**src/rtl/fifo_rd_stream.sv**
```systemverilog
// Read-side drain engine: pulls words from the async FIFO read port into a 2-entry
// output stage and presents them as a valid/ready stream, with flush and a pop counter.
module fifo_rd_stream #(
  parameter int unsigned DATA_WIDTH = 8,
  parameter int unsigned CNT_WIDTH  = 16
) (
  input  logic                  R_CLK,
  input  logic                  R_RST,
  input  logic                  EMPTY,
  output logic                  R_EN,
  input  logic [DATA_WIDTH-1:0] O_DATA,
  output logic [DATA_WIDTH-1:0] M_DATA,
  output logic                  M_VALID,
  input  logic                  M_READY,
  input  logic                  FLUSH,
  output logic [1:0]            LEVEL,
  output logic [CNT_WIDTH-1:0]  RD_COUNT
);

  localparam logic [1:0] ST_RUN      = 2'd0;
  localparam logic [1:0] ST_FLUSHING = 2'd1;
  localparam logic [1:0] ST_DRAIN    = 2'd2;

  logic [1:0]            r_state;
  logic [1:0]            w_state_d;
  logic [DATA_WIDTH-1:0] r_buf [2];
  logic                  r_head;
  logic                  r_tail;
  logic                  r_inflight;
  logic [1:0]            r_level;
  logic [CNT_WIDTH-1:0]  r_count;
  logic                  w_run;
  logic                  w_pop;
  logic                  w_capture;
  logic                  w_issue;
  logic [2:0]            w_occ;

  assign w_run     = (r_state == ST_RUN);
  assign M_VALID   = w_run && (r_level != 2'd0);
  assign M_DATA    = r_buf[r_head];
  assign w_pop     = M_VALID && M_READY;
  assign w_capture = w_run && r_inflight;
  assign LEVEL     = r_level;
  assign RD_COUNT  = r_count;

  // Occupancy after this cycle's pop; reading on a same-cycle pop keeps full throughput.
  assign w_occ = {1'b0, r_level} + {2'b00, r_inflight} - {2'b00, w_pop};

  always_comb begin
    R_EN = 1'b0;
    if (!R_RST) begin
      case (r_state)
        ST_RUN:      R_EN = !EMPTY && (w_occ < 3'd2);
        ST_FLUSHING: R_EN = !EMPTY;
        default:     R_EN = 1'b0;
      endcase
    end
  end

  assign w_issue = R_EN && !EMPTY;

  // Leaving flush with a read still outstanding must swallow that one returning word.
  always_comb begin
    w_state_d = r_state;
    case (r_state)
      ST_RUN:      if (FLUSH) w_state_d = ST_FLUSHING;
      ST_FLUSHING: if (!FLUSH) w_state_d = w_issue ? ST_DRAIN : ST_RUN;
      default:     w_state_d = ST_RUN;
    endcase
  end

  always_ff @(posedge R_CLK) begin
    if (R_RST) begin
      r_state    <= ST_RUN;
      r_level    <= 2'd0;
      r_head     <= 1'b0;
      r_tail     <= 1'b0;
      r_inflight <= 1'b0;
      r_count    <= '0;
      r_buf[0]   <= '0;
      r_buf[1]   <= '0;
    end else begin
      r_state    <= w_state_d;
      r_inflight <= w_issue;
      if (w_pop) r_count <= r_count + 1'b1;
      if (w_run && FLUSH) begin
        r_level <= 2'd0;
        r_head  <= 1'b0;
        r_tail  <= 1'b0;
      end else begin
        if (w_capture) begin
          r_buf[r_tail] <= O_DATA;
          r_tail        <= ~r_tail;
        end
        if (w_pop) r_head <= ~r_head;
        r_level <= r_level + {1'b0, w_capture} - {1'b0, w_pop};
      end
    end
  end

endmodule

```
**config.mk**
```make
export PLATFORM = ihp-sg13g2
export DESIGN_NAME = fifo_rd_stream
export DESIGN_NICKNAME = d
export VERILOG_FILES = /design/src/rtl/fifo_rd_stream.sv
export SDC_FILE = /design/constraint.sdc
export NUM_CORES = 1
export LEC_CHECK = 0
export BUFFER_PORTS_ARGS = -buffer_cell sg13g2_buf_2
export CELL_PAD_IN_SITES_DETAIL_PLACEMENT = 2
export CELL_PAD_IN_SITES_GLOBAL_PLACEMENT = 2
export CORE_MARGIN = 35
export CORE_UTILIZATION = 42
export CTS_BUF_LIST = sg13g2_buf_2 sg13g2_buf_4 sg13g2_buf_8
export DETAILED_ROUTE_END_ITERATION = 10
export GPL_ROUTABILITY_DRIVEN = 1
export GPL_TIMING_DRIVEN = 1
export PLACE_DENSITY = 0.92
export RECOVER_POWER = 100
export REMOVE_ABC_BUFFERS = 1
export SLEW_MARGIN = 20
export SYNTH_ARGS = -nofsm -noshare
export SYNTH_HDL_FRONTEND = slang
export SYNTH_SLANG_ARGS = --single-unit
```
**constraint.sdc**
```tcl
create_clock -name R_CLK -period 1.5 [get_ports R_CLK]
set_input_delay 0.15 -clock R_CLK [delete_from_list [all_inputs] [get_ports R_CLK]]
set_output_delay 0.15 -clock R_CLK [all_outputs]
set_load 0.02 [all_outputs]
```
After elaboration in Yosys (flattened, before gate mapping). Memory sizes are Yosys's and may differ from the RTL's. A register that Yosys moved wholly into a read port is not among the register bits. Index checks and enable logic that the tools add are counted. W data, S select, Z words.

Bits in registers: 23. Latch bits: 0. Bits in writable memories: 16. ROM bits: 0. Input bits: 13. Output and inout port bits: 28. Word-level logic and storage cells: 47. Memories kept: 1.

Memories: r_buf (words 2, bits a word 8, read ports 1, clocked after memory_dff 1, write ports 2, RTL line 26) `logic [DATA_WIDTH-1:0] r_buf [2];`.

Add/sub/neg operators: 5. $mul: 0. Divide/modulo/power cells: 0. Order comparisons: 1. Equality and inequality tests: 3. Shift operators: 0. Muxes and demuxes: 17. Bitwise gates (word level): 2. Reduce and logical (&&, ||, !) cells: 12.

Operators by type and width (number): $add A16 B1 Y16 const B (1); $mux W1 (11); $mux W8 (1); $reduce_or A8 Y1 (1); $logic_and A1 B1 Y1 (6); $mux W2 (3); $ne A2 B2 Y1 const B (2); $pmux W2 S2 (1); $add A2 B1 Y3 (1); $lt A3 B2 Y1 const B (1); $sub A3 B1 Y3 (1); $add A2 B1 Y2 (1); $eq A2 B1 Y1 const B (1); $logic_not A2 Y1 (1); $not A1 Y1 (2); $pmux W1 S2 (1); $reduce_and A2 Y1 (1); $reduce_bool A2 Y1 (1); $reduce_or A2 Y1 (1); $sub A2 B1 Y2 (1); $logic_not A1 Y1 (1).

Depth between registers and ports, before layout. Gate-level depths: netlist (run 1).

Depth in word-level cells: 12. Gate-level depth with buffers: 6.

Least setup slack after synthesis (run 1). OpenSTA, ideal clock, no wires.

Path kind: register -> register. Start point: reg r_count[2], in the netlist RD_COUNT[2]. End point: reg r_count[7], in the netlist RD_COUNT[7]. Setup time: 0.126 ns. Arrival: 0.958 ns. Required time: 1.374 ns. Setup slack: 0.416 ns. Stages on the path, launching flop included: 6. Period minus slack after synthesis: 1.084 ns. Path through: dfrbpq_1 -> and4_2 -> nand4_1 -> buf_4 -> or3_1 -> a21oi_1.

Cells in the longest elaborated chain, start to end: 1.

RTL lines: start: declaration (RTL line 31) `logic [CNT_WIDTH-1:0] r_count;`; start signal: assignment (RTL line 85) `if (w_pop) r_count <= r_count + 1'b1;`; $add A16 B1 Y16 (RTL line 85).

No other way between the ends. A chain may end at the register's enable or synchronous reset.

Worst setup path in the final report (run 1).
Start point: reg r_state[1]. End point: out R_EN.

Cells in the longest elaborated chain, start to end: 8.

RTL lines: start: declaration (RTL line 24) `logic [1:0] r_state;`; start signal: assignment (RTL line 83) `r_state <= w_state_d;`; $logic_not A2 Y1 (RTL line 38, 52); $logic_and A1 B1 Y1 (RTL line 39) `assign M_VALID = w_run && (r_level != 2'd0);`; $logic_and A1 B1 Y1 (RTL line 41) `assign w_pop = M_VALID && M_READY;`; $sub A3 B1 Y3 (RTL line 47) `assign w_occ = {1'b0, r_level} + {2'b00, r_inflight} - {2'b00, w_pop};`; $lt A3 B2 Y1 (RTL line 53) `ST_RUN: R_EN = !EMPTY && (w_occ < 3'd2);`; $logic_and A1 B1 Y1 (RTL line 53); $pmux W1 S2 * (RTL line 52) `case (r_state)`; $mux W1 * (RTL line 51) `if (!R_RST) begin`; end: declaration (RTL line 10) `output logic R_EN,`.

Every way passes the cells marked *; elsewhere a longest branch is shown, timed or not.

==> summary.md, run 1 <==
| Metric | Value |
|---|---|
| Seq. cell area | `roughly 2000 sq um` |
| Setup TNS | `0 ns` |
| Post-route ant nets | `0` |
| Final Hold Vio Count | `0` |
| Die Height | `~160 um` |
| Starting DRC count in detailed routing | `66` |
| PortBufs | `40` |
| Fin crit share | `between 80% and 90%` |
| Initial antenna violation count | `0` |
| R2R cell count | `5` |
| CTS tree | `done` |
| Clk Latency, worst-skew pair | `roughly 0.23 ns` |
| Metal4 wire length | `between 30 and 40 um` |
| Total number of vias | `1,524` |
| VDD IR max | `roughly 2.8 mV` |
| Minimum clock period | `between 1 and 1.5 ns` |
| Num CTS Buffers | `9` |
| ANT cells | `0` |
| Total GRT Usage | `between 4 and 5%` |
| Clock sinks | `40` |
| IO Pins | `41` |
| Critical Path RT | `between 1 and 1.5 ns` |
| Share of cells above drive strength 1 | `9.09%` |
| CP Capture Type | `output port` |
| Initial Util | `a little over two fifths` |
| Rows | `24` |
| Post-CTS setup buffer count | `0` |
| Yosys top cell area share | `52.9%` |
| Top-count cell post-synth | `dfrbpq_1` |
| Total global routing overflow | `0` |
| Syn avg cell area | `~19 sq um` |
| Metal2 wire length | `between 4 and 5 mm` |
| Vias in the first global route | `roughly 1.7k` |
| Fill count | `563` |
| Fin area | `roughly 4400 sq um` |
| Worst slew pin tran | `0.317 ns` |
| CTS max path bufs | `2` |
| Crit path kind | `reg2out` |
| DR vias/cell | `approximately 5.3` |
| # hold bufs at CTS | `0` |
| Metal3 WL | `between 3 and 4 mm` |
| RSZ-0062 raised after global routing | `false` |
| Synth warnings | `1` |
| Main area contributors after synthesis | `dfrbpq_1 (53%), mux2_1 (14%), nor2b_1 (4.9%)` |
| Wire length of the first global-routing pass | `roughly 12 mm` |
| Die W | `between 150 and 200 um` |
| Post-DP Area | `around 4300 sq um` |
| Area leader, netlist | `dfrbpq_1` |
| Root buf cell | `buf_4` |
| Post-DP HPWL | `6.34 mm` |
| Max-slew violations | `0` |
| DRT Pass-1 Iters | `4` |
| Placer Congestion | `0.497` |
| Worst Hold Depth | `2` |
| Pwr Density | `approximately 460 nW/um^2` |
| Number of synthesized register bits | `40` |
| Cells after Synth | `around 200` |
| Post-synthesis cell area | `about 3700 sq um` |
| Tap Cells | `0` |
| Critical Path Fanout Max | `7` |
| H-tree depth | `3` |
| Remaining DRCs | `0` |
| Worst Skew | `between 0.003 and 0.004 ns` |
| Slew headroom | `between 80 and 90%` |
| Max Clk Rate | `~750 MHz` |
| Register area share after synthesis | `roughly 53%` |
| # nets final | `roughly 300` |
| Library cells used by synthesis | `29` |
| Core region area | `roughly 8500 sq um` |
| Largest net degree at the start of global routing | `9` |
| Final setup violation count | `0` |
| Avg WL per Cell | `around 27 um` |
| Final wirelength | `just under 8 mm` |
| Max-cap viol count | `0` |
| Main synth FF type | `dfrbpq_1` |
| Leakage | `roughly 260 nW` |
| Post-CTS resize count | `0` |
| Status | `finished, final reports clean` |
| Die Area | `26,900 sq um` |
| P&R area growth vs syn | `19.4%` |
| Multi-input gate area | `~1600 sq um` |
| Hold WC Path Type | `in2reg` |
| Max-fanout violation count | `0` |
| CP Data Arrival Time | `approximately 1.2 ns` |
| Crit path launch type | `register` |
| Synth top cells by count | `dfrbpq_1 (40), mux2_1 (29), nor2b_1 (20)` |
| Clock-pin slew on the worst setup and hold paths | `about 0.04 ns` |
[logic make-up (layout without fill, tap and decap cells)]
family                    after synthesis  after routing  share of synthesized area [%]
and+or+nand+nor                        78             78                           20.4
xor gates and xnor gates                6              6                           2.35
muxes                                  29             29                           14.2
other                                   1             40                          0.196
buffers and inverters                  18             67                           3.48
DFF                                    40             40                           52.9
AOI/OAI and AO/OA                      26             26                           6.46
[final timing paths]
path	start	end	slack [ns]
worst max-delay path	r_state[1]	R_EN	0.16
worst min-delay path	FLUSH	r_state[0]	0.10
worst max register to register	RD_COUNT[2]	RD_COUNT[5]	0.21
worst min register to register	r_state[0]	r_state[1]	0.33
[flip-flops by register name, summed over array words and instances, names as in the netlist, named ones only]
signal      flops
r_tail          1
r_state         2
LEVEL           2
r_buf          16
RD_COUNT       16
r_head          1
r_inflight      1
[routing by layer]
layer   vias to the layer above  share of wire [%]  global-route usage, %
Metal1                      857                  -                      -
Metal2                      657                 61                   11.2
Metal3                       10                 39                   5.76
Metal4                        0               0.44                      0
Metal5                        -                  0                      0
[final cells by class]
type / count / share of cell area (%)
Multi-Input combinational cell: 139 / 36.4
Sequential cell: 40 / 44.3
Timing Repair Buffer: 51 / 8.94
Clock buffer: 9 / 2.95
Inverter: 7 / 0.861
Tie cell: 40 / 6.56
[power by group]
group	total, mW	switching, mW	internal (mW)
sequential	1.47	0.00833	1.46
clock	0.452	0.232	0.220
combinational	0.0999	0.0608	0.0390
[critical path: stages (launching register included)]
cell and delay, ns:
dfrbpq_1 0.20, nor2_2 0.11, buf_2 0.14, and3_2 0.20, o21ai_1 0.11, a21oi_1 0.09
buf_2 0.12
[placed cells by master (no fill, tap or decap)]
cell type  instances
a21oi_1           14
xor2_1             2
and4_1             4
or3_1              4
and2_1             4
dfrbpq_1          40
nor3_1             3
nor2b_1           20
nor2_1            15
xnor2_1            4
nand2b_1           1
or4_1              2
mux2_1            29
buf_2             14
nand4_1            7
nand2_1            5
inv_1              7
buf_1             37
and3_2             1
a21o_1             1
nor4_1             1
and4_2             1
nand3b_1           3
o21ai_1           11
tiehi             40
or2_1              1
nand3_1            5
buf_4              9
nor2_2             1
[stage by stage]
stage / power, mW / utilization (%) / hold WS (ns) / cells / setup WS [ns]
2_1_floorplan: 1.54 / - / 0.203 / 226 / 0.212
3_3_place_gp: 1.58 / 51.1 / 0.315 / 277 / 0.268
3_5_place_dp: 1.59 / 51.1 / 0.320 / 277 / 0.183
4_1_cts: 2.04 / 52.6 / 0.0962 / 286 / 0.0493
5_1_grt: 2.09 / 52.1 / 0.0866 / 286 / 0.0321
6_report: 2.02 / 52.1 / 0.103 / 286 / 0.163
Power figures use the tool's default switching activity.
==> run 2, diff against run 1 <==
- RECOVER_POWER: 100 -> default
==> run 2 against run 1 <==
Die area did not move. Via count rose by 1.2%. Combinational power barely moved. Hold slack got worse by 0.00093 ns. Critical endpoint unchanged. Largest cell class unchanged.
==> summary.md, run 2 (synthesized netlist as in run 1, its figures left out) <==
| Metric | Value |
|---|---|
| Status | `finished, final reports clean (unchanged)` |
| Die Height | `164 um (unchanged)` |
| Fin crit share | `89.2% (was 89.1%)` |
| Total global routing overflow | `0 (unchanged)` |
| Post-route ant nets | `0 (unchanged)` |
| PortBufs | `40 (unchanged)` |
| Hold endpoint | `r_state[0] (unchanged)` |
| Max Clk Rate | `748 MHz (about the same)` |
| DR vias/cell | `5.40 (was 5.33)` |
| Setup TNS | `0 ns (unchanged)` |
| Minimum clock period | `1.34 ns (about the same)` |
| Crit path kind | `reg2out (unchanged)` |
| Leakage | `261 nW (about the same)` |
| CTS tree | `done (unchanged)` |
| H-tree depth | `3 (unchanged)` |
| IO Pins | `41 (unchanged)` |
| # nets final | `301 (unchanged)` |
| Setup slack, reg-to-reg | `0.21 ns (about the same)` |
| Remaining DRCs | `0 (unchanged)` |
| Worst Skew | `0.00319 ns (about the same)` |
| Share of cells above drive strength 1 | `18.5% (was 9.09%)` |
| Final wirelength | `7.82 mm (was 7.79 mm)` |
| Critical Path Fanout Max | `7 (unchanged)` |
| Most common cell after layout, fill and taps aside | `buf_2` |
| Pwr Density | `452 nW/um^2 (was 457 nW/um^2)` |
| VDD IR max | `3.44 mV (was 2.77 mV)` |
| Worst Hold Depth | `2 (unchanged)` |
| Max-fanout violation count | `0 (unchanged)` |
| WHS | `0.102 ns (was 0.103 ns)` |
| Final setup violation count | `0 (unchanged)` |
| Crit path launch type | `register (unchanged)` |
| CP Capture Type | `output port (unchanged)` |
| Max-slew violations | `0 (unchanged)` |
| # hold bufs at CTS | `0 (unchanged)` |
| CP Data Arrival Time | `1.19 ns (about the same)` |
| Placer Congestion | `0.497 (unchanged)` |
| Hold wc startpoint | `FLUSH (unchanged)` |
| Slew headroom | `87.3% (was 87.4%)` |
| Total GRT Usage | `4.09% (unchanged)` |
| R2R cell count | `5 (unchanged)` |
| Root buf cell | `buf_4 (unchanged)` |
| P&R area growth vs syn | `20.7% (was 19.4%)` |
| Initial Util | `43.6% (unchanged)` |
| Post-DP HPWL | `6.34 mm (unchanged)` |
| Clock sinks | `40 (unchanged)` |
| Final Hold Vio Count | `0 (unchanged)` |
| Critical Path RT | `1.35 ns (about the same)` |
| Tap Cells | `0 (unchanged)` |
| Clock-pin slew on the worst setup and hold paths | `0.04 ns (about the same)` |
| R2r endpoint | `RD_COUNT[7] (was RD_COUNT[5])` |
| Wire length of the first global-routing pass | `11.8 mm (unchanged)` |
| Vias in the first global route | `1,742 (unchanged)` |
| Total number of vias | `1,543 (was 1,524)` |
| Worst slew pin tran | `0.318 ns (was 0.317 ns)` |
| FF-to-FF Start | `RD_COUNT[2] (unchanged)` |
| Die W | `164 um (unchanged)` |
| Core region area | `8490 sq um (unchanged)` |
| Initial antenna violation count | `0 (unchanged)` |
| CTS max path bufs | `2 (unchanged)` |
| DRT Pass-1 Iters | `4 (unchanged)` |
| Post-CTS setup buffer count | `0 (unchanged)` |
| Clk Latency, worst-skew pair | `0.23 ns (about the same)` |
| Avg WL per Cell | `27.3 um (was 27.2 um)` |
| Largest net degree at the start of global routing | `9 (unchanged)` |
| Num CTS Buffers | `9 (unchanged)` |
| Starting DRC count in detailed routing | `64 (was 66)` |
| Max-cap viol count | `0 (unchanged)` |
| Hold WC Path Type | `in2reg (unchanged)` |
| Commonest non-fill, non-tap cells in the layout | `buf_2 (41), dfrbpq_1 (40), tiehi (40) (was dfrbpq_1 (40), tiehi (40), buf_1 (37))` |
| Die Area | `26,900 sq um (unchanged)` |
| RSZ-0062 raised after global routing | `false (unchanged)` |
| ANT cells | `0 (unchanged)` |
| Rows | `24 (unchanged)` |
## run 2: cell types whose count changed in the layout (fill, tap and decap cells not counted)
| cell | before | now |
|---|---|---|
| buf_2 | 14 | 41 |
| buf_1 | 37 | 10 |
## run 2: stage by stage
stage | utilization, % | area, sq um | std cells | total power, mW | setup slack [ns]
2_1_floorplan | - | 3900 | 226 | 1.54 | 0.212
3_3_place_gp | 51.1 | 4340 | 277 | 1.58 | 0.268
3_5_place_dp | 51.1 | 4340 | 277 | 1.59 | 0.183
4_1_cts | 52.6 | 4470 | 286 | 2.04 | 0.0493
5_1_grt | 52.7 | 4470 | 286 | 2.10 | 0.0321
6_report | 52.7 | 4470 | 286 | 2.02 | 0.162
## run 2: layout make-up
cell class,count,area (sq um)
tie cells,40,290
flip-flops and latches,40,1960
inverters,7,38.1
repair buffers,51,445
multi-input cells,139,1610
fillers,552,4020
clock buffers,9,131
## run 2: timing repair
item,in CTS,in global routing
resized for setup,0,2
setup endpoints to repair,0,1
endpoints found under the hold margin,0,0
## run 2: worst max-delay path by stage
stage,from,end,slack [ns],cells past startpoint
2_1_floorplan,RD_COUNT[2],RD_COUNT[9],0.21,4
3_3_place_gp,M_READY,RD_COUNT[7],0.27,6
3_5_place_dp,M_READY,RD_COUNT[6],0.18,6
4_1_cts,r_state[1],R_EN,0.05,6
5_1_grt,r_state[1],R_EN,0.03,6
6_report,r_state[1],R_EN,0.16,6
## run 2: routing by layer
metal,vias to the layer above,global-route usage (%),part of all wire (%),routed length (um)
Metal5,-,0,0,0
Metal2,678,11.2,61,4740
Metal1,857,-,-,-
Metal4,0,0,0.40,31
Metal3,8,5.76,39,3050
## run 2: where the power goes
group / internal, mW / switching, mW
Sequential: 1.46 / 0.00835
Clock: 0.220 / 0.233
Combinational: 0.0411 / 0.0611
Total: 1.72 / 0.302
## run 2: worst max-delay path, cell delays in order (launching register included)
cell and delay (ns):
dfrbpq_1 0.20, nor2_2 0.12, buf_2 0.14, and3_2 0.19
o21ai_1 0.10, a21oi_1 0.09, buf_2 0.12
